<file path="src/rtl/csr_access_ctrl_if.sv">
// Bundles the pipeline request/response signals and the CSR file port of csr_access_ctrl.
// master = requesters plus CSR file (environment side), slave = the controller.
interface csr_access_ctrl_if #(
    parameter int XLEN = 64
);
    logic            inst_req;
    logic [11:0]     inst_addr;
    logic [2:0]      inst_op;
    logic [XLEN-1:0] inst_src;
    logic            inst_src_zero;
    logic            inst_done;
    logic            inst_illegal;
    logic [XLEN-1:0] inst_rdata;

    logic            trap_req;
    logic [XLEN-1:0] trap_epc;
    logic [XLEN-1:0] trap_cause;
    logic [XLEN-1:0] trap_tval;
    logic            trap_done;
    logic [XLEN-1:0] trap_vec;

    logic            csr_ren;
    logic [11:0]     csr_raddr;
    logic [XLEN-1:0] csr_rdata;
    logic            csr_we;
    logic [11:0]     csr_waddr;
    logic [XLEN-1:0] csr_wdata;

    logic            busy;

    modport master (
        output inst_req, inst_addr, inst_op, inst_src, inst_src_zero,
        input  inst_done, inst_illegal, inst_rdata,
        output trap_req, trap_epc, trap_cause, trap_tval,
        input  trap_done, trap_vec,
        input  csr_ren, csr_raddr, csr_we, csr_waddr, csr_wdata,
        output csr_rdata,
        input  busy
    );

    modport slave (
        input  inst_req, inst_addr, inst_op, inst_src, inst_src_zero,
        output inst_done, inst_illegal, inst_rdata,
        input  trap_req, trap_epc, trap_cause, trap_tval,
        output trap_done, trap_vec,
        output csr_ren, csr_raddr, csr_we, csr_waddr, csr_wdata,
        input  csr_rdata,
        output busy
    );
endinterface

</file>
<file path="src/rtl/csr_access_ctrl.sv">
// Sequences CSR instruction read-modify-writes and trap-entry updates over a single
// synchronous-read CSR port; traps win arbitration in IDLE, nothing is preempted.
module csr_access_ctrl #(
    parameter int          XLEN        = 64,
    parameter logic [11:0] ADDR_MTVEC  = 12'h305,
    parameter logic [11:0] ADDR_MEPC   = 12'h341,
    parameter logic [11:0] ADDR_MCAUSE = 12'h342,
    parameter logic [11:0] ADDR_MTVAL  = 12'h343
) (
    input logic          clk,
    input logic          rstn,
    csr_access_ctrl_if.slave bus
);

    typedef enum logic [2:0] {
        IDLE, I_RD, I_WB, T_EPC, T_CAUSE, T_TVAL, T_VRD, T_VWB
    } state_e;

    state_e          state_q, state_d;
    logic [11:0]     addr_q, addr_d;
    logic [2:0]      op_q, op_d;
    logic [XLEN-1:0] src_q, src_d;
    logic            src_zero_q, src_zero_d;
    logic [XLEN-1:0] cause_q, cause_d;
    logic [XLEN-1:0] tval_q, tval_d;
    logic            ren_q, ren_d;
    logic [11:0]     raddr_q, raddr_d;
    logic            we_q, we_d;
    logic [11:0]     waddr_q, waddr_d;
    logic [XLEN-1:0] wdata_q, wdata_d;
    logic            inst_done_q, inst_done_d;
    logic            illegal_q, illegal_d;
    logic            trap_done_q, trap_done_d;

    logic [XLEN-1:0] new_val;
    logic [XLEN-1:0] vec_base;
    logic [XLEN-1:0] trap_vec_c;

    // csr_rdata is only valid in the write-back cycles, so the data-dependent results are combinational
    always_comb begin
        new_val = src_q;
        case (op_q)
            3'b010, 3'b101: new_val = bus.csr_rdata | src_q;
            3'b011, 3'b110: new_val = bus.csr_rdata & ~src_q;
            default:        new_val = src_q;
        endcase
        vec_base   = {bus.csr_rdata[XLEN-1:2], 2'b00};
        trap_vec_c = vec_base;
        if (bus.csr_rdata[1:0] == 2'b01 && cause_q[XLEN-1])
            trap_vec_c = vec_base + {{(XLEN-8){1'b0}}, cause_q[5:0], 2'b00};
    end

    always_comb begin
        state_d     = state_q;
        addr_d      = addr_q;
        op_d        = op_q;
        src_d       = src_q;
        src_zero_d  = src_zero_q;
        cause_d     = cause_q;
        tval_d      = tval_q;
        ren_d       = 1'b0;
        raddr_d     = '0;
        we_d        = 1'b0;
        waddr_d     = '0;
        wdata_d     = '0;
        inst_done_d = 1'b0;
        illegal_d   = 1'b0;
        trap_done_d = 1'b0;

        case (state_q)
            IDLE: begin
                // The requester is still high during an illegal-op done pulse; don't re-accept it
                if (!illegal_q) begin
                    if (bus.trap_req) begin
                        cause_d = bus.trap_cause;
                        tval_d  = bus.trap_tval;
                        state_d = T_EPC;
                        we_d    = 1'b1;
                        waddr_d = ADDR_MEPC;
                        wdata_d = bus.trap_epc & ~XLEN'(3);
                    end else if (bus.inst_req) begin
                        addr_d     = bus.inst_addr;
                        op_d       = bus.inst_op;
                        src_d      = bus.inst_src;
                        src_zero_d = bus.inst_src_zero;
                        if (bus.inst_op == 3'b000 || bus.inst_op == 3'b111) begin
                            inst_done_d = 1'b1;
                            illegal_d   = 1'b1;
                        end else begin
                            state_d = I_RD;
                            ren_d   = 1'b1;
                            raddr_d = bus.inst_addr;
                        end
                    end
                end
            end
            I_RD: begin
                state_d     = I_WB;
                inst_done_d = 1'b1;
                we_d        = !(src_zero_q && op_q != 3'b001 && op_q != 3'b100);
                waddr_d     = addr_q;
            end
            T_EPC: begin
                state_d = T_CAUSE;
                we_d    = 1'b1;
                waddr_d = ADDR_MCAUSE;
                wdata_d = cause_q;
            end
            T_CAUSE: begin
                state_d = T_TVAL;
                we_d    = 1'b1;
                waddr_d = ADDR_MTVAL;
                wdata_d = tval_q;
            end
            T_TVAL: begin
                state_d = T_VRD;
                ren_d   = 1'b1;
                raddr_d = ADDR_MTVEC;
            end
            T_VRD: begin
                state_d     = T_VWB;
                trap_done_d = 1'b1;
            end
            default: state_d = IDLE;
        endcase
    end

    always_ff @(posedge clk or negedge rstn) begin
        if (!rstn) begin
            state_q     <= IDLE;
            addr_q      <= '0;
            op_q        <= '0;
            src_q       <= '0;
            src_zero_q  <= 1'b0;
            cause_q     <= '0;
            tval_q      <= '0;
            ren_q       <= 1'b0;
            raddr_q     <= '0;
            we_q        <= 1'b0;
            waddr_q     <= '0;
            wdata_q     <= '0;
            inst_done_q <= 1'b0;
            illegal_q   <= 1'b0;
            trap_done_q <= 1'b0;
        end else begin
            state_q     <= state_d;
            addr_q      <= addr_d;
            op_q        <= op_d;
            src_q       <= src_d;
            src_zero_q  <= src_zero_d;
            cause_q     <= cause_d;
            tval_q      <= tval_d;
            ren_q       <= ren_d;
            raddr_q     <= raddr_d;
            we_q        <= we_d;
            waddr_q     <= waddr_d;
            wdata_q     <= wdata_d;
            inst_done_q <= inst_done_d;
            illegal_q   <= illegal_d;
            trap_done_q <= trap_done_d;
        end
    end

    assign bus.inst_done    = inst_done_q;
    assign bus.inst_illegal = illegal_q;
    assign bus.inst_rdata   = (state_q == I_WB) ? bus.csr_rdata : '0;
    assign bus.trap_done    = trap_done_q;
    assign bus.trap_vec     = (state_q == T_VWB) ? trap_vec_c : '0;
    assign bus.csr_ren      = ren_q;
    assign bus.csr_raddr    = raddr_q;
    assign bus.csr_we       = we_q;
    assign bus.csr_waddr    = waddr_q;
    assign bus.csr_wdata    = (state_q == I_WB && we_q) ? new_val : wdata_q;
    assign bus.busy         = (state_q != IDLE);

endmodule

</file>
<file path="src/flat_wrapper.sv">
// flat-port wrapper written by rule: the top's interface ports become plain ports
module csr_access_ctrl_flat 
#(
    parameter int          XLEN        = 64,
    parameter logic [11:0] ADDR_MTVEC  = 12'h305,
    parameter logic [11:0] ADDR_MEPC   = 12'h341,
    parameter logic [11:0] ADDR_MCAUSE = 12'h342,
    parameter logic [11:0] ADDR_MTVAL  = 12'h343
)
  (clk, rstn, bus_inst_req, bus_inst_addr, bus_inst_op, bus_inst_src, bus_inst_src_zero, bus_inst_done, bus_inst_illegal, bus_inst_rdata, bus_trap_req, bus_trap_epc, bus_trap_cause, bus_trap_tval, bus_trap_done, bus_trap_vec, bus_csr_ren, bus_csr_raddr, bus_csr_we, bus_csr_waddr, bus_csr_wdata, bus_csr_rdata, bus_busy);
  csr_access_ctrl_if #(.XLEN(XLEN)) bus_i ();
  input logic clk;
  input logic rstn;
  input wire logic [$bits(bus_i.inst_req)-1:0] bus_inst_req;
  input wire logic [$bits(bus_i.inst_addr)-1:0] bus_inst_addr;
  input wire logic [$bits(bus_i.inst_op)-1:0] bus_inst_op;
  input wire logic [$bits(bus_i.inst_src)-1:0] bus_inst_src;
  input wire logic [$bits(bus_i.inst_src_zero)-1:0] bus_inst_src_zero;
  output wire logic [$bits(bus_i.inst_done)-1:0] bus_inst_done;
  output wire logic [$bits(bus_i.inst_illegal)-1:0] bus_inst_illegal;
  output wire logic [$bits(bus_i.inst_rdata)-1:0] bus_inst_rdata;
  input wire logic [$bits(bus_i.trap_req)-1:0] bus_trap_req;
  input wire logic [$bits(bus_i.trap_epc)-1:0] bus_trap_epc;
  input wire logic [$bits(bus_i.trap_cause)-1:0] bus_trap_cause;
  input wire logic [$bits(bus_i.trap_tval)-1:0] bus_trap_tval;
  output wire logic [$bits(bus_i.trap_done)-1:0] bus_trap_done;
  output wire logic [$bits(bus_i.trap_vec)-1:0] bus_trap_vec;
  output wire logic [$bits(bus_i.csr_ren)-1:0] bus_csr_ren;
  output wire logic [$bits(bus_i.csr_raddr)-1:0] bus_csr_raddr;
  output wire logic [$bits(bus_i.csr_we)-1:0] bus_csr_we;
  output wire logic [$bits(bus_i.csr_waddr)-1:0] bus_csr_waddr;
  output wire logic [$bits(bus_i.csr_wdata)-1:0] bus_csr_wdata;
  input wire logic [$bits(bus_i.csr_rdata)-1:0] bus_csr_rdata;
  output wire logic [$bits(bus_i.busy)-1:0] bus_busy;
  assign bus_i.inst_req = bus_inst_req;
  assign bus_i.inst_addr = bus_inst_addr;
  assign bus_i.inst_op = bus_inst_op;
  assign bus_i.inst_src = bus_inst_src;
  assign bus_i.inst_src_zero = bus_inst_src_zero;
  assign bus_inst_done = bus_i.inst_done;
  assign bus_inst_illegal = bus_i.inst_illegal;
  assign bus_inst_rdata = bus_i.inst_rdata;
  assign bus_i.trap_req = bus_trap_req;
  assign bus_i.trap_epc = bus_trap_epc;
  assign bus_i.trap_cause = bus_trap_cause;
  assign bus_i.trap_tval = bus_trap_tval;
  assign bus_trap_done = bus_i.trap_done;
  assign bus_trap_vec = bus_i.trap_vec;
  assign bus_csr_ren = bus_i.csr_ren;
  assign bus_csr_raddr = bus_i.csr_raddr;
  assign bus_csr_we = bus_i.csr_we;
  assign bus_csr_waddr = bus_i.csr_waddr;
  assign bus_csr_wdata = bus_i.csr_wdata;
  assign bus_i.csr_rdata = bus_csr_rdata;
  assign bus_busy = bus_i.busy;
  csr_access_ctrl #(.XLEN(XLEN), .ADDR_MTVEC(ADDR_MTVEC), .ADDR_MEPC(ADDR_MEPC), .ADDR_MCAUSE(ADDR_MCAUSE), .ADDR_MTVAL(ADDR_MTVAL)) u_core (.clk(clk), .rstn(rstn), .bus(bus_i));
endmodule
</file>
<file path="config.mk">
export PLATFORM = asap7
export DESIGN_NAME = csr_access_ctrl_flat
export DESIGN_NICKNAME = d
export VERILOG_FILES = /design/src/rtl/csr_access_ctrl_if.sv /design/src/rtl/csr_access_ctrl.sv /design/src/flat_wrapper.sv
export SDC_FILE = /design/constraint.sdc
export NUM_CORES = 1
export LEC_CHECK = 0
export ABC_AREA = 1
export BUFFER_PORTS_ARGS = -buffer_cell BUFx2_ASAP7_75t_R
export CELL_PAD_IN_SITES_DETAIL_PLACEMENT = 1
export CELL_PAD_IN_SITES_GLOBAL_PLACEMENT = 1
export CORE_ASPECT_RATIO = 0.6
export CORE_MARGIN = 1.5
export CORE_UTILIZATION = 46
export CORNER = BC
export CTS_BUF_LIST = BUFx4_ASAP7_75t_R
export DETAILED_ROUTE_END_ITERATION = 8
export GPL_ROUTABILITY_DRIVEN = 1
export PLACE_DENSITY_LB_ADDON = 0.1
export SYNTH_ARGS = -nofsm -noshare
export SYNTH_HDL_FRONTEND = slang
export SYNTH_SLANG_ARGS = --single-unit
</file>
<file path="constraint.sdc">
# times in ps, capacitances in fF
create_clock -name clk -period 675 [get_ports clk]
set_input_delay 135 -clock clk [delete_from_list [all_inputs] [get_ports clk]]
set_output_delay 135 -clock clk [all_outputs]
set_load 3 [all_outputs]
</file>
<file path="asap7_excerpts/config.mk">
# From asap7/config.mk (excerpt)
# A value set with ?= is a default, which the design's own settings replace.
export DONT_USE_CELLS          = *x1p*_ASAP7* *xp*_ASAP7*
export DONT_USE_CELLS          += SDF* ICG*
export IO_PLACER_H             ?= M4
export IO_PLACER_V             ?= M5
export PLACE_DENSITY ?= 0.60
export MIN_ROUTING_LAYER       ?= M2
export MIN_CLK_ROUTING_LAYER   ?= M4
export MAX_ROUTING_LAYER       ?= M7
</file>
<file path="asap7_excerpts/tech.lef">
# From asap7/lef/asap7_tech_1x_201209.lef (excerpt)
LAYER M1
  TYPE ROUTING ;
  DIRECTION VERTICAL ;
  PITCH 0.036 ;
  WIDTH 0.018 ;
END M1
LAYER M2
  TYPE ROUTING ;
  DIRECTION HORIZONTAL ;
  WIDTH 0.018 ;
  PITCH 0.045 0.036 ;
END M2
LAYER M3
  TYPE ROUTING ;
  DIRECTION VERTICAL ;
  PITCH 0.036 ;
  WIDTH 0.018 ;
END M3
LAYER M4
  TYPE ROUTING ;
  DIRECTION HORIZONTAL ;
  PITCH 0.048 ;
  WIDTH 0.024 ;
END M4
LAYER M5
  TYPE ROUTING ;
  DIRECTION VERTICAL ;
  PITCH 0.048 ;
  WIDTH 0.024 ;
END M5
LAYER M6
  TYPE ROUTING ;
  DIRECTION HORIZONTAL ;
  PITCH 0.064 ;
  WIDTH 0.032 ;
END M6
LAYER M7
  TYPE ROUTING ;
  DIRECTION VERTICAL ;
  PITCH 0.064 ;
  WIDTH 0.032 ;
  TYPE ROUTING ;
  DIRECTION VERTICAL ;
END M7
# From asap7/lef/asap7sc7p5t_28_R_1x_220121a.lef (excerpt)
SITE asap7sc7p5t
  CLASS CORE ;
  SIZE 0.054 BY 0.270 ;
END asap7sc7p5t
</file>
<file path="asap7_excerpts/setRC.tcl">
# From asap7/setRC.tcl (excerpt)
# kohm/um and fF/um, for estimates until the routed wires are extracted.
set_layer_rc -layer M2 -resistance 4.62311E-02 -capacitance 1.84542E-01
set_layer_rc -layer M3 -resistance 3.63251E-02 -capacitance 1.53955E-01
set_layer_rc -layer M4 -resistance 2.03083E-02 -capacitance 1.89434E-01
set_layer_rc -layer M5 -resistance 1.93005E-02 -capacitance 1.71593E-01
set_layer_rc -layer M6 -resistance 1.18619E-02 -capacitance 1.76146E-01
set_layer_rc -layer M7 -resistance 1.25311E-02 -capacitance 1.47030E-01
set_wire_rc -signal -resistance 3.23151E-02 -capacitance 1.73323E-01
set_wire_rc -clock -resistance 5.13971E-02 -capacitance 1.44549E-01
</file>
<file path="asap7_excerpts/cells.lib">
/* Excerpt of the cell library that the flow read, with its values unchanged. It holds, for a
   selection of cell families, the type with the most total area after synthesis (run 1). Some cells
   of the worst setup path after synthesis (run 1) are included. Delay tables are given for some
   arcs of that path, cut to the rows and columns near its slews and loads. All files have the units
   and conditions of the first. Everything else is left out. */
/* asap7/lib/NLDM/asap7sc7p5t_AO_RVT_FF_nldm_211120.lib.gz */
library (asap7sc7p5t_AO_RVT_FF_nldm_211120) {
  delay_model : table_lookup;
  capacitive_load_unit (1,ff);
  leakage_power_unit : "1pW";
  time_unit : "1ps";
  voltage_unit : "1V";
  nom_temperature : 0;
  nom_voltage : 0.77;
  operating_conditions (PVT_0P77V_0C) {
    process : 1;
    temperature : 0;
    voltage : 0.77;
  }
  cell (AO21x1_ASAP7_75t_R) {
    area : 0.08748;
    leakage_power () {
      value : 82.0151;
    }
    pin (Y) {
      direction : output;
      function : "(A1 * A2) + (B)";
    }
    pin (A1) {
      direction : input;
      capacitance : 0.620008;
    }
    pin (A2) {
      direction : input;
      capacitance : 0.634173;
    }
    pin (B) {
      direction : input;
      capacitance : 0.634463;
    }
  }
}
/* asap7/lib/NLDM/asap7sc7p5t_INVBUF_RVT_FF_nldm_220122.lib.gz */
library (asap7sc7p5t_INVBUF_RVT_FF_nldm_211120) {
  lu_table_template (delay_template_7x7_x1) {
    variable_1 : input_net_transition;
    variable_2 : total_output_net_capacitance;
  }
  cell (INVx1_ASAP7_75t_R) {
    area : 0.04374;
    pin (Y) {
      direction : output;
      function : "!A";
      timing () {
        related_pin : "A";
        timing_sense : negative_unate;
        timing_type : combinational;
        cell_rise (delay_template_7x7_x1) {
          index_1 ("5, 10");
          index_2 ("1.44, 2.88");
          values ( \
            "7.10554, 10.9386", \
            "8.77241, 12.5882" \
          );
        }
      }
    }
    pin (A) {
      direction : input;
      capacitance : 0.683716;
    }
  }
}
/* asap7/lib/NLDM/asap7sc7p5t_OA_RVT_FF_nldm_211120.lib.gz */
library (asap7sc7p5t_OA_RVT_FF_nldm_211120) {
  lu_table_template (delay_template_7x7_x1) {
    variable_1 : input_net_transition;
    variable_2 : total_output_net_capacitance;
  }
  cell (OAI21x1_ASAP7_75t_R) {
    area : 0.11664;
    pin (Y) {
      direction : output;
      function : "(!A1 * !A2) + (!B)";
      timing () {
        related_pin : "A2";
        timing_sense : negative_unate;
        timing_type : combinational;
        cell_rise (delay_template_7x7_x1) {
          index_1 ("20, 40");
          index_2 ("1.44, 2.88, 5.76");
          values ( \
            "12.7978, 16.8088, 24.1873", \
            "15.9262, 20.5735, 28.794" \
          );
        }
      }
    }
    pin (A1) {
      direction : input;
      capacitance : 1.23921;
    }
    pin (A2) {
      direction : input;
      capacitance : 1.07892;
    }
    pin (B) {
      direction : input;
      capacitance : 1.37889;
    }
  }
}
/* asap7/lib/NLDM/asap7sc7p5t_SIMPLE_RVT_FF_nldm_211120.lib.gz */
library (asap7sc7p5t_SIMPLE_RVT_FF_nldm_250407) {
  lu_table_template (delay_template_7x7) {
    variable_1 : input_net_transition;
    variable_2 : total_output_net_capacitance;
  }
  cell (NAND3x1_ASAP7_75t_R) {
    area : 0.16038;
    pin (Y) {
      direction : output;
      function : "(!A) + (!B) + (!C)";
      timing () {
        related_pin : "B";
        timing_sense : negative_unate;
        timing_type : combinational;
        cell_rise (delay_template_7x7) {
          index_1 ("10, 20");
          index_2 ("1.44, 2.88");
          values ( \
            "12.8956, 16.8746", \
            "16.2046, 20.2144" \
          );
        }
      }
    }
    pin (A) {
      direction : input;
      capacitance : 1.42068;
    }
    pin (B) {
      direction : input;
      capacitance : 1.38196;
    }
    pin (C) {
      direction : input;
      capacitance : 1.33341;
    }
  }
  cell (NOR2x1_ASAP7_75t_R) {
    area : 0.08748;
    cell_leakage_power : 45.8729;
    leakage_power () {
      value : 45.8729;
    }
    pin (Y) {
      direction : output;
      function : "(!A * !B)";
    }
    pin (A) {
      direction : input;
      capacitance : 1.08944;
    }
    pin (B) {
      direction : input;
      capacitance : 1.10419;
    }
  }
  cell (NOR3x1_ASAP7_75t_R) {
    area : 0.16038;
    pin (Y) {
      direction : output;
      function : "(!A * !B * !C)";
      timing () {
        related_pin : "C";
        timing_sense : negative_unate;
        timing_type : combinational;
        cell_fall (delay_template_7x7) {
          index_1 ("40, 80");
          index_2 ("0.72, 1.44");
          values ( \
            "18.2195, 20.7894", \
            "24.1915, 27.4813" \
          );
        }
      }
    }
    pin (A) {
      direction : input;
      capacitance : 1.43523;
    }
    pin (B) {
      direction : input;
      capacitance : 1.39649;
    }
    pin (C) {
      direction : input;
      capacitance : 1.3572;
    }
  }
}
/* asap7/lib/NLDM/asap7sc7p5t_SEQ_RVT_FF_nldm_220123.lib */
library (asap7sc7p5t_SEQ_RVT_FF_nldm_220123) {
  cell (DFFASRHQNx1_ASAP7_75t_R) {
    area : 0.37908;
    leakage_power () {
      value : 190.671;
    }
    pin (QN) {
      direction : output;
      function : "IQN";
    }
    pin (CLK) {
      direction : input;
      capacitance : 0.503152;
    }
    pin (D) {
      direction : input;
      capacitance : 0.623429;
    }
    pin (RESETN) {
      direction : input;
      capacitance : 0.802909;
    }
    pin (SETN) {
      direction : input;
      capacitance : 1.16446;
    }
    ff (IQN,IQNN) {
      clear : "!SETN";
      clocked_on : "CLK";
      next_state : "!D";
      preset : "!RESETN";
    }
  }
}
</file>
Word-level counts from Yosys, hierarchy flattened --
Cells that the tools add are included.
Operators by class: $add $sub $neg 1, equal/unequal tests 18, multiplexer cells 36, bitwise gates (word level) 5, reduce and logical (&&, ||, !) cells 15
Operator list (number):
- $mux 64 | 6
- $pmux 64 s3 | 1
- $pmux 64 s2 | 1
- $add 64x8->64 | 1
- $and 64x64->64 | 1
- $not 64->64 | 1
- $or 64x64->64 | 1
- $mux 12 | 5
- $pmux 12 s4 | 1
- $pmux 12 s2 | 1
- $eq 3x3->1 const B | 7
- $pmux 3 s6 | 1
- $eq 3x2->1 const B | 4
- $mux 1 | 12
- $mux 3 | 4
- $mux 10 | 1
- $ne 3x3->1 const B | 3
- $logic_not 3->1 | 2
- $reduce_and 3->1 | 2
- $reduce_or 2->1 | 3
- $logic_and 1x1->1 | 4
- $pmux 1 s2 | 2
- $reduce_and 4->1 | 1
- $eq 3x1->1 const B | 1
- other kinds (8) | 9
Word-level totals: flip-flop bits (word level) 304, bits of input ports 340, output and inout bits 222, logic and storage cells 90

Longest topological paths before layout --
Gate-level depths: netlist (run 1).
depth after elaboration 7, mapped depth 12, gate-level depth less buffers 11

Least setup slack after synthesis (run 1) --
Ideal clock, no wire load.
kind input port to output port, start in bus_csr_rdata[2], end out bus_trap_vec[58], data arrival time 307.8 ps, data required time 540.0 ps, setup slack 232.2 ps, stages 10, path buffers 1, path through INVx1 -> NOR2x1 -> FAx1 -> NOR3x1 -> OAI21x1 -> NOR2x1 -> BUFx6f -> NAND3x1 -> AND2x2 -> NOR2x1
Between the ends: longest elaborated chain between the ends 3
RTL lines:
- start, declared | line flat_wrapper.sv:33 | input wire logic [$bits(bus_i.csr_rdata)-1:0] bus_csr_rdata;
- $add 64x8->64 | line csr_access_ctrl.sv:50 | trap_vec_c = vec_base + {{(XLEN-8){1'b0}}, cause_q[5:0], 2'b00};
- $mux 64 | line csr_access_ctrl.sv:49 | if (bus.csr_rdata[1:0] == 2'b01 && cause_q[XLEN-1])
- $mux 64 | line csr_access_ctrl.sv:168 | assign bus.trap_vec = (state_q == T_VWB) ? trap_vec_c : '0;
- end, declared | line flat_wrapper.sv:27 | output wire logic [$bits(bus_i.trap_vec)-1:0] bus_trap_vec;
No other way between the ends.

Final worst setup path (run 1) --
start in bus_csr_rdata[1], end out bus_trap_vec[26]
Between the ends: longest elaborated chain between the ends 4
RTL lines (line):
- $eq 2x1->1 | csr_access_ctrl.sv:49
- $logic_and 1x1->1 | csr_access_ctrl.sv:49
- $mux 64 | csr_access_ctrl.sv:49
- $mux 64 | csr_access_ctrl.sv:168
No other way between the ends.

Cells and area after synthesis (run 1), for the excerpt's cell types --
Instances and area:
- DFFASRHQNx1 | number 304, total area 115.240 um2
- AO21x1 | number 303, total area 26.506 um2
- NOR2x1 | number 239, total area 20.908 um2
- INVx1 | number 271, total area 11.854 um2
- OAI21x1 | number 32, total area 3.732 um2
- NAND3x1 | number 23, total area 3.689 um2
- NOR3x1 | number 12, total area 1.925 um2
- types not in the excerpt (35) | number 805, total area 81.998 um2
- total | number 1989, total area 265.852 um2

Slew, load and delay along the worst setup path after synthesis (run 1) --
Ideal clock, no wire load.
Start of the path: kind input port to output port, input arrival 135.0 ps
Arc by arc:
- INVx1 | pins A->Y, edge in and out fall->rise, input transition 0.0 ps, load 1.75 fF, cell delay 6.3 ps
- NOR2x1 | pins B->Y, edge in and out rise->fall, input transition 11.3 ps, load 2.70 fF, cell delay 12.5 ps
- FAx1 | pins CI->CON, edge in and out fall->rise, input transition 23.1 ps, load 3.07 fF, cell delay 31.5 ps
- NOR3x1 | pins C->Y, edge in and out rise->fall, input transition 51.0 ps, load 1.08 fF, cell delay 21.2 ps
- OAI21x1 | pins A2->Y, edge in and out fall->rise, input transition 22.5 ps, load 4.45 fF, cell delay 21.3 ps
- NOR2x1 | pins B->Y, edge in and out rise->fall, input transition 32.7 ps, load 1.98 fF, cell delay 15.3 ps
- BUFx6f | pins A->Y, edge in and out fall->fall, input transition 17.7 ps, load 11.51 fF, cell delay 20.1 ps
- NAND3x1 | pins B->Y, edge in and out fall->rise, input transition 13.4 ps, load 1.64 fF, cell delay 14.6 ps
- AND2x2 | pins A->Y, edge in and out rise->rise, input transition 20.5 ps, load 1.05 fF, cell delay 16.8 ps
- NOR2x1 | pins A->Y, edge in and out rise->fall, input transition 7.6 ps, load 3.00 fF, cell delay 13.3 ps
End of the path: data arrival time 307.8 ps, data required time 540.0 ps, setup slack 232.2 ps

==> results.py, run 1 <==
metrics = {
    "clocking": {
        "numCtsBuffers": 50,
        "postCtsResizedCells": 0,
        "cts_tree": "built",
        "root_buffer": "BUFx4",
        "clock_latency_ps": 77,
        "htree_levels": 2,
        "hold_buffers": 0,
        "cts_setup_buffers": 0,
        "cts_sinks": 304,
        "clk_pin_slew_ps": 15,
        "clock_path_buffers": 3,
    },
    "sta": {
        "fin_crit_sh_pct": 87.92,
        "skew_ps": 6.292,
        "tightest_slew_ps": 243.4,
        "finalSetupTns_ps": 0,
        "max_slew_margin_pct": 23.94,
        "slew_viol_final": 0,
        "min_period_ps": 593.5,
        "fmax_ghz": 1.685,
        "finalSetupViolCount": 0,
        "rsz0062_at_grt": "false",
        "hold_viol": 0,
    },
    "yosys": {
        "ys_ff_latch": 304,
        "yosysTopAreaCellShare_pct": 43.35,
        "yosys-top-cells-count": "DFFASRHQNx1, AO21x1, INVx1, NOR2x1, AND3x1",
        "ys.warnings.count": 1,
        "async_flop_share_pct": 100.0,
        "yosys.area.top_type": "DFFASRHQNx1",
        "syn-cell-area_um2": 265.9,
        "syn_area_per_cell_um2": 0.1337,
        "ys.flop_type": "DFFASRHQNx1",
        "synthDistinctLibCells": 42,
        "ys_top_cells_by_area": "DFFASRHQNx1, AO21x1, NOR2x1",
        "synth-seq-area-share_pct": 43.35,
        "syn_inst": 1989,
        "synth_most_common_cell": "DFFASRHQNx1",
    },
    "worst_setup_path": {
        "cp_max_fo": 22,
        "reg2reg_slack_ps": 276,
        "critical_path_class": "input port to primary output",
        "required_ps": 540,
        "worstPathArrival_ps": 458,
        "cp-end-kind": "primary output",
        "startpoint_type": "input port",
        "r2r-end": "u_core.src_q[41]$_DFFE_PN0P_",
        "crit_start": "bus_csr_rdata[1]",
        "r2r_start": "u_core.state_q[2]$_DFFE_PN0P_",
        "worstRegToRegCells": 6,
    },
    "grt": {
        "grt_usage_pct": 14.31,
        "grt_overflow": 0,
        "grt_pass1_wl_um": 12870,
        "grt_max_degree": 118,
        "grt_pass1_vias": 21220,
    },
    "route": {
        "wl_m4_um": 1160,
        "firstDrtPassIters": 4,
        "avgRoutedWirePerCell_um": 3.015,
        "viasPerCell": 7.573,
        "drcViolationCount": 0,
        "drt_iter0_drc": 644,
        "wl_um": 9032,
        "m2Wirelength_um": 3176,
        "ant_nets": 0,
        "num_vias": 22690,
        "wl_m3_um": 4021,
    },
    "floorplanning": {
        "start_util_pct": 46.72,
        "io-pin-count": 562,
        "coreArea_um2": 569.1,
        "die_x_um": 34.04,
        "rows": 68,
        "dieArea_um2": 735.9,
        "die_y_um": 21.62,
    },
    "place": {
        "place_area_um2": 317.0,
        "place_inst": 2913,
        "gp_congestion": 0.6140,
        "io_buffer_count": 557,
        "hpwl_um": 6838,
    },
    "finish": {
        "fillers": 4371,
        "n_antenna_cell": 0,
        "fin_cells": 2996,
        "nNetsFinal": 3135,
        "drive_gt1_share_pct": 32.60,
        "area_growth_syn_to_layout_pct": 22.25,
        "design_area_um2": 325.0,
    },
    "outcome": {
        "outcome": "completed",
    },
    "worst_hold_path": {
        "min_from": "u_core.tval_q[1]$_DFFE_PN0P_",
        "hold_depth": 1,
        "min_to": "u_core.wdata_q[1]$_DFF_PN0_",
        "holdCritPathClass": "flip-flop to flip-flop",
    },
    "power": {
        "p_total_w": 0.003714,
        "power_density_mw_per_mm2": 11430,
        "peakVddDrop_v": 0.003495,
        "power.leakage_nw": 153.6,
    },
    "flow_run": {
        "maxCapViolations": 0,
    },
}
[through the flow]
step | hold slack (ps) | utilization (%) | setup WS (ps)
floorplan | 37.88 | - | 232.2
global placement | 41.03 | 55.71 | 90.15
detailed placement | 40.85 | 55.71 | 91.05
CTS | 35.08 | 57.11 | 90.55
global route | 35.22 | 57.11 | 73.62
finish | 35.07 | 57.11 | 81.53
[worst max-delay path by stage]
stage,end,slack (ps),depth (start not counted)
2_1_floorplan,bus_trap_vec[58],232,10
3_3_place_gp,bus_trap_vec[26],90,11
3_5_place_dp,bus_trap_vec[26],91,11
4_1_cts,bus_trap_vec[26],91,11
5_1_grt,bus_trap_vec[26],74,11
6_report,bus_trap_vec[26],82,11
[power by group]
part	internal [W]	total, W	switching (W)
Combinational	0.000847	0.00187	0.00103
Sequential	0.00109	0.00133	0.000235
Clock	0.000254	0.000511	0.000257
Total	0.00219	0.00371	0.00152
[layer usage]
metal / global-route usage (%) / up-vias / share of wire (%)
M1: - / 7924 / -
M2: 32.40 / 12400 / 35
M3: 27.21 / 1849 / 45
M4: 5.358 / 516 / 13
M5: 5.694 / 0 / 7.5
M6: 0 / 0 / 0
M7: 0 / - / 0
[kinds of logic (layout without fill, tap and decap cells)]
group | Yosys count | after routing | share of synthesized area (%)
xor+xnor | 19 | 19 | 1.174
simple gates | 672 | 672 | 23.69
compound gates | 583 | 583 | 23.23
buf+inv | 408 | 940 | 8.446
flops | 304 | 304 | 43.35
other cells | 2 | 306 | 0.03291
fa+ha+maj | 1 | 1 | 0.07678
[state kept, by name (all words and copies together), names as in the netlist]
register	cells
u_core.bus.csr_we	1
u_core.tval_q	64
u_core.addr_q	12
u_core.cause_q	64
u_core.bus.inst_illegal	1
u_core.wdata_q	64
u_core.state_q	3
u_core.bus.trap_done	1
u_core.bus.csr_waddr	12
u_core.op_q	3
u_core.bus.csr_ren	1
u_core.bus.inst_done	1
u_core.bus.csr_raddr	12
u_core.src_q	64
u_core.src_zero_q	1
[final cells by class]
| cell class | count | area, um^2 | area share, % |
|---|---|---|---|
| clock inverters | 12 | 0.7436 | 0.2288 |
| repair buffers | 578 | 42.92 | 13.21 |
| inverters | 279 | 12.39 | 3.813 |
| clock buffers | 71 | 7.246 | 2.230 |
| well taps | 171 | 4.986 | 1.534 |
| flip-flops and latches | 304 | 115.2 | 35.46 |
| tie cells | 306 | 13.38 | 4.118 |
| multi-input cells | 1275 | 128.1 | 39.41 |
[placed cells by master (no fill, tap or decap), types with 2 or more instances in the layout]
| master | instances |
|---|---|
| AND2x2 | 133 |
| AND2x4 | 4 |
| AND3x1 | 142 |
| AND3x2 | 3 |
| AND4x1 | 33 |
| AND4x2 | 2 |
| AO21x1 | 303 |
| AO221x1 | 63 |
| AOI21x1 | 32 |
| AOI22x1 | 3 |
| BUFx2 | 556 |
| BUFx3 | 14 |
| BUFx4 | 71 |
| BUFx6f | 8 |
| DFFASRHQNx1 | 304 |
| INVx1 | 270 |
| INVx2 | 17 |
| INVx3 | 2 |
| NAND2x1 | 61 |
| NAND2x2 | 4 |
| NAND3x1 | 23 |
| NOR2x1 | 239 |
| NOR2x2 | 4 |
| NOR3x1 | 12 |
| OA21x2 | 84 |
| OAI21x1 | 32 |
| OAI22x1 | 65 |
| OR3x1 | 6 |
| OR4x1 | 3 |
| TIEHIx1 | 304 |
| TIELOx1 | 2 |
| XNOR2x1 | 3 |
| XOR2x1 | 2 |
| XOR2x2 | 13 |
[worst max-delay path: stages]
cell,delay [ps]
BUFx2,12
INVx1,9
AND3x1,19
BUFx3,26
INVx1,54
AOI21x1,70
NAND2x1,34
NOR2x2,27
XOR2x1,21
NOR2x1,8
BUFx2,24
Note: power is estimated with default switching activity, not from simulation.
==> inputs of run 2 (changes only) <==
--- a/config.mk
+++ b/config.mk
@@ -13,7 +13,7 @@
 export CORE_MARGIN = 1.5
 export CORE_UTILIZATION = 46
 export CORNER = BC
-export CTS_BUF_LIST = BUFx4_ASAP7_75t_R
+export CTS_BUF_LIST = BUFx8_ASAP7_75t_R
 export DETAILED_ROUTE_END_ITERATION = 8
 export GPL_ROUTABILITY_DRIVEN = 1
 export PLACE_DENSITY_LB_ADDON = 0.1
==> run 2 against run 1 <==
Flip-flop and latch count did not move; via count is 0.35% lower; core utilization up 0.12 points; worst setup slack better by 2.1 ps; first-iteration DRC count down 12%; non-clock buffer count stayed put; sequential share of layout area down 0.073 points; die area stayed put; clock power is 9.6% higher; combinational power about the same; maximum frequency grew 0.35%; largest power group unchanged.
==> results.py, run 2 (same netlist as run 1, synthesis figures left out) <==
metrics = {
    "floorplanning": {
        "die_y_um": 21.62,
        "die_x_um": 34.04,
        "io-pin-count": 562,
        "dieArea_um2": 735.9,
        "coreArea_um2": 569.1,
        "rows": 68,
        "start_util_pct": 46.72,
    },
    "sta": {
        "finalSetupTns_ps": 0,
        "min_period_ps": 591.4,
        "skew_ps": 5.173,
        "hold_viol": 0,
        "tightest_slew_ps": 243.8,
        "rsz0062_at_grt": "false",
        "max_slew_margin_pct": 23.81,
        "fin_ws_ps": 83.58,
        "fmax_ghz": 1.691,
        "finalSetupViolCount": 0,
        "slew_viol_final": 0,
        "fin_crit_sh_pct": 87.62,
    },
    "clocking": {
        "clock_latency_ps": 67,
        "root_buffer": "BUFx8",
        "cts_setup_buffers": 0,
        "postCtsResizedCells": 0,
        "htree_levels": 2,
        "numCtsBuffers": 35,
        "clock_path_buffers": 3,
        "clk_pin_slew_ps": 11,
        "cts_tree": "built",
        "cts_sinks": 304,
        "hold_buffers": 0,
    },
    "finish": {
        "fillers": 4375,
        "nNetsFinal": 3120,
        "final_cell_mix": "BUFx2, DFFASRHQNx1, TIEHIx1",
        "drive_gt1_share_pct": 31.87,
        "n_antenna_cell": 0,
        "layout_commonest_cell": "BUFx2",
        "design_area_um2": 325.7,
        "area_growth_syn_to_layout_pct": 22.51,
    },
    "worst_hold_path": {
        "min_from": "u_core.tval_q[0]$_DFFE_PN0P_",
        "min_to": "u_core.wdata_q[0]$_DFF_PN0_",
        "holdCritPathClass": "flip-flop to flip-flop",
        "hold_depth": 1,
    },
    "worst_setup_path": {
        "slowest_stage": "AOI21x1",
        "cp_max_fo": 22,
        "r2r_start": "u_core.state_q[2]$_DFFE_PN0P_",
        "cp.buffers_inverters": 5,
        "required_ps": 540,
        "cp_cell_sequence": "BUFx2 > INVx1 > AND3x1 > BUFx3 > INVx1 > AOI21x1 > NAND2x1 > NOR2x2 > XOR2x1 > NOR2x1 > BUFx2",
        "crit_family": "buffers and inverters",
        "worstRegToRegCells": 6,
        "startpoint_type": "input port",
        "cpPeakStageDelay_ps": 69,
        "cp-end-kind": "primary output",
        "critical_path_class": "input port to primary output",
        "r2r-end": "u_core.src_q[41]$_DFFE_PN0P_",
        "reg2reg_slack_ps": 278,
        "worstPathArrival_ps": 456,
    },
    "grt": {
        "grt_usage_pct": 14.27,
        "grt_pass1_wl_um": 12800,
        "grt_max_degree": 118,
        "grt_overflow": 0,
        "grt_pass1_vias": 21060,
    },
    "route": {
        "m2Wirelength_um": 3132,
        "viasPerCell": 7.605,
        "drt_iter0_drc": 566,
        "wl_um": 9009,
        "ant_nets": 0,
        "drcViolationCount": 0,
        "wl_m3_um": 4038,
        "wl_m4_um": 1165,
        "firstDrtPassIters": 4,
        "num_vias": 22610,
        "avgRoutedWirePerCell_um": 3.030,
    },
    "power": {
        "internal_power_w": 0.002243,
        "power_density_mw_per_mm2": 11550,
        "pwr-share-seq_pct": 35.3,
        "power.leakage_nw": 155.0,
        "switching_share_pct": 40.37,
        "peakVddDrop_v": 0.004051,
        "p_total_w": 0.003762,
        "clkPwrFrac_pct": 14.9,
        "comb_power_share_pct": 49.8,
        "switchingPower_w": 0.001519,
    },
    "place": {
        "gp_congestion": 0.6140,
        "hpwl_um": 6838,
        "io_buffer_count": 557,
        "place_ws_ps": 91.05,
        "place_area_um2": 317.0,
    },
    "flow_run": {
        "maxCapViolations": 0,
    },
    "outcome": {
        "outcome": "completed",
    },
}
-- run 2: cell type report --
type | count | area, um^2 | share of cell area, %
clock inverters | 16 | 0.9623 | 0.2955
well taps | 171 | 4.986 | 1.531
repair buffers | 578 | 42.92 | 13.18
tie cells | 306 | 13.38 | 4.110
clock buffers | 44 | 7.698 | 2.364
multi-input cells | 1275 | 128.1 | 39.33
inverters | 279 | 12.39 | 3.805
flip-flops and latches | 304 | 115.2 | 35.38
-- run 2: worst max path at each step --
| stage | start | end | slack, ps | cells after the start |
|---|---|---|---|---|
| floorplan | bus_csr_rdata[2] | bus_trap_vec[58] | 232 | 10 |
| global placement | bus_csr_rdata[1] | bus_trap_vec[26] | 90 | 11 |
| detailed placement | bus_csr_rdata[1] | bus_trap_vec[26] | 91 | 11 |
| CTS | bus_csr_rdata[1] | bus_trap_vec[26] | 91 | 11 |
| global route | bus_csr_rdata[1] | bus_trap_vec[26] | 74 | 11 |
| finish | bus_csr_rdata[1] | bus_trap_vec[26] | 84 | 11 |
-- run 2: through the flow --
step,utilization (%),hold slack [ps],instances
after floorplan,-,37.88,2293
after global routing,57.23,42.88,2973
after global placement,55.71,41.03,2913
final,57.23,41.37,2973
after CTS,57.23,42.29,2973
after detailed placement,55.71,40.85,2913
-- run 2: power by group through the flow --
stage	sequential, W	combinational (W)	clock [W]
after floorplan	0.00129	0.00149	0
after CTS	0.00133	0.00187	0.000563
after global placement	0.00133	0.00184	0
after global routing	0.00134	0.00195	0.000586
final	0.00133	0.00187	0.000560
after detailed placement	0.00134	0.00186	0
-- run 2: per-layer routing --
| metal | up-vias | share of wire, % | global-route usage (%) |
|---|---|---|---|
| M5 | 0 | 7.5 | 5.727 |
| M1 | 7887 | - | - |
| M7 | - | 0 | 0 |
| M2 | 12400 | 35 | 31.95 |
| M4 | 505 | 13 | 5.561 |
| M3 | 1823 | 45 | 27.21 |
| M6 | 0 | 0 | 0 |
==> inputs of run 3 (changes only) <==
--- a/config.mk
+++ b/config.mk
@@ -5,7 +5,7 @@
 export SDC_FILE = /design/constraint.sdc
 export NUM_CORES = 1
 export LEC_CHECK = 0
-export ABC_AREA = 1
+export ABC_AREA = 0
 export BUFFER_PORTS_ARGS = -buffer_cell BUFx2_ASAP7_75t_R
 export CELL_PAD_IN_SITES_DETAIL_PLACEMENT = 1
 export CELL_PAD_IN_SITES_GLOBAL_PLACEMENT = 1
==> run 3 against run 2 <==
Critical path depth down 3; maximum frequency up 11%; largest cell class unchanged; design area down 3.0%; the run now ends with max-slew violations unresolved; first-iteration DRC count down 2.5%; flip-flop and latch count unchanged; critical path type unchanged; wire length down 5.8%.
==> results.py, run 3 <==
metrics = {
    "yosys": {
        "ys.flop_type": "DFFASRHQNx1",
        "synth-seq-area-share_pct": 44.41,
        "ys.warnings.count": 1,
        "yosys-top-cells-count": "DFFASRHQNx1, AO21x1, NOR2x1, INVx1, AND3x1",
        "ys_top_cells_by_area": "DFFASRHQNx1, AO21x1, NOR2x1",
        "yosysTopAreaCellShare_pct": 44.41,
        "yosys.area.top_type": "DFFASRHQNx1",
        "synth_most_common_cell": "DFFASRHQNx1",
        "synthDistinctLibCells": 47,
        "async_flop_share_pct": 100.0,
        "syn-cell-area_um2": 259.5,
        "ys_ff_latch": 304,
        "syn_inst": 1851,
        "syn_area_per_cell_um2": 0.1402,
    },
    "sta": {
        "min_period_ps": 531.2,
        "finalSetupTns_ps": 0,
        "fin_crit_sh_pct": 78.70,
        "tightest_slew_ps": 360.4,
        "fin_hold_ws_ps": 39.91,
        "max_slew_margin_pct": -12.64,
        "hold_viol": 0,
        "fmax_ghz": 1.882,
        "rsz0062_at_grt": "false",
        "finalSetupViolCount": 0,
        "slew_viol_final": 43,
        "skew_ps": 5.045,
    },
    "clocking": {
        "cts_tree": "built",
        "root_buffer": "BUFx8",
        "cts_sinks": 304,
        "clock_path_buffers": 3,
        "clock_latency_ps": 64,
        "htree_levels": 2,
        "cts_setup_buffers": 0,
        "postCtsResizedCells": 0,
        "numCtsBuffers": 34,
        "clk_pin_slew_ps": 12,
        "hold_buffers": 0,
    },
    "finish": {
        "area_growth_syn_to_layout_pct": 21.77,
        "drive_gt1_share_pct": 33.41,
        "final_cell_mix": "BUFx2, DFFASRHQNx1, TIEHIx1",
        "ff_latch_area_um2": 115.2,
        "n_antenna_cell": 0,
        "nNetsFinal": 2957,
        "layout_commonest_cell": "BUFx2",
        "postLayoutCoreUtil_pct": 57.05,
        "fillers": 4108,
        "multiInputGateArea_um2": 125.0,
        "fin_cells": 2802,
    },
    "power": {
        "power.leakage_nw": 156.5,
        "peakVddDrop_v": 0.006789,
        "power_density_mw_per_mm2": 11890,
    },
    "outcome": {
        "violations": "max-slew violations",
        "outcome": "finished with violations",
    },
    "route": {
        "m2Wirelength_um": 2910,
        "wl_um": 8486,
        "avgRoutedWirePerCell_um": 3.029,
        "drt_iter0_drc": 552,
        "ant_nets": 0,
        "viasPerCell": 7.840,
        "wl_m3_um": 3744,
        "num_vias": 21970,
        "firstDrtPassIters": 4,
        "wl_m4_um": 1072,
        "drcViolationCount": 0,
    },
    "floorplanning": {
        "dieArea_um2": 720.3,
        "die_x_um": 33.66,
        "start_util_pct": 46.85,
        "io-pin-count": 562,
        "coreArea_um2": 553.9,
        "die_y_um": 21.40,
        "rows": 67,
    },
    "grt": {
        "grt_pass1_vias": 20590,
        "grt_max_degree": 108,
        "grt_overflow": 0,
        "grt_usage_pct": 13.72,
        "grt_pass1_wl_um": 12430,
    },
    "place": {
        "io_buffer_count": 557,
        "place_inst": 2748,
        "hpwl_um": 6431,
        "gp_congestion": 0.6007,
    },
    "worst_setup_path": {
        "cp-end-kind": "primary output",
        "cp_max_fo": 21,
        "startpoint_type": "input port",
        "required_ps": 540,
        "critical_path_class": "input port to primary output",
        "worstPathArrival_ps": 396,
    },
    "worst_hold_path": {
        "holdCritPathClass": "flip-flop to flip-flop",
    },
    "flow_run": {
        "maxCapViolations": 0,
    },
}
-- run 3: final timing paths --
path,startpoint,endpoint,slack [ps],cells after the start
max,bus_csr_rdata[5],bus_trap_vec[35],144,8
min,u_core.addr_q[5]$_DFFE_PN0P_,u_core.bus.csr_waddr[5]$_DFF_PN0_,40,1
max reg2reg,u_core.state_q[2]$_DFFE_PN0P_,u_core.src_q[10]$_DFFE_PN0P_,261,6
min reg2reg,u_core.addr_q[5]$_DFFE_PN0P_,u_core.bus.csr_waddr[5]$_DFF_PN0_,40,1
max in group asynchronous,rstn,u_core.src_q[53]$_DFFE_PN0P_,426,2
min in group asynchronous,rstn,u_core.cause_q[29]$_DFFE_PN0P_,68,1
-- run 3: stage by stage --
step	worst slack (ps)	power [W]	instance area, um^2
CTS	148.6	0.003749	316.0
finish	143.8	0.003758	316.0
global placement	151.8	0.003201	308.2
floorplan	214.9	0.002812	272.8
detailed placement	149.7	0.003235	308.2
global route	139.2	0.003874	316.0
-- run 3: layer usage --
metal / up-vias / part of all wire, % / GRT usage [%]
M1: 7630 / - / -
M3: 1764 / 44 / 25.62
M7: - / 0 / 0
M4: 513 / 13 / 5.280
M2: 12060 / 34 / 30.23
M5: 4 / 8.9 / 6.768
M6: 0 / 0 / 0
-- run 3: logic make-up after synthesis --
kind of cell / after synthesis / synth area share [%]
and+or+nand+nor: 647 / 23.31
AOI/OAI and AO/OA: 581 / 24.06
buffers and inverters: 307 / 7.546
DFF: 304 / 44.41
xor gates and xnor gates: 9 / 0.5619
other: 2 / 0.03371
adders and majority gates: 1 / 0.07866
-- run 3: power breakdown --
group	internal, W	switching (W)
clock network	0.000273	0.000245
registers	0.00113	0.000291
logic	0.000845	0.000972
-- run 3: cell type report --
cell class	count	share of cell area (%)
multi-input combinational	1238	39.55
sequential	304	36.47
timing repair buffer	578	13.57
tie	306	4.236
clock buffer	40	2.215
inverter	154	2.173
tap	168	1.550
clock inverter	14	0.2445
-- run 3: critical path, stage by stage --
cell and delay (ps):
BUFx2 23, NAND2x1 22, AND5x1 34, AO22x1 64, BUFx3 38, AND5x1 33
AO21x1 13, BUFx2 19
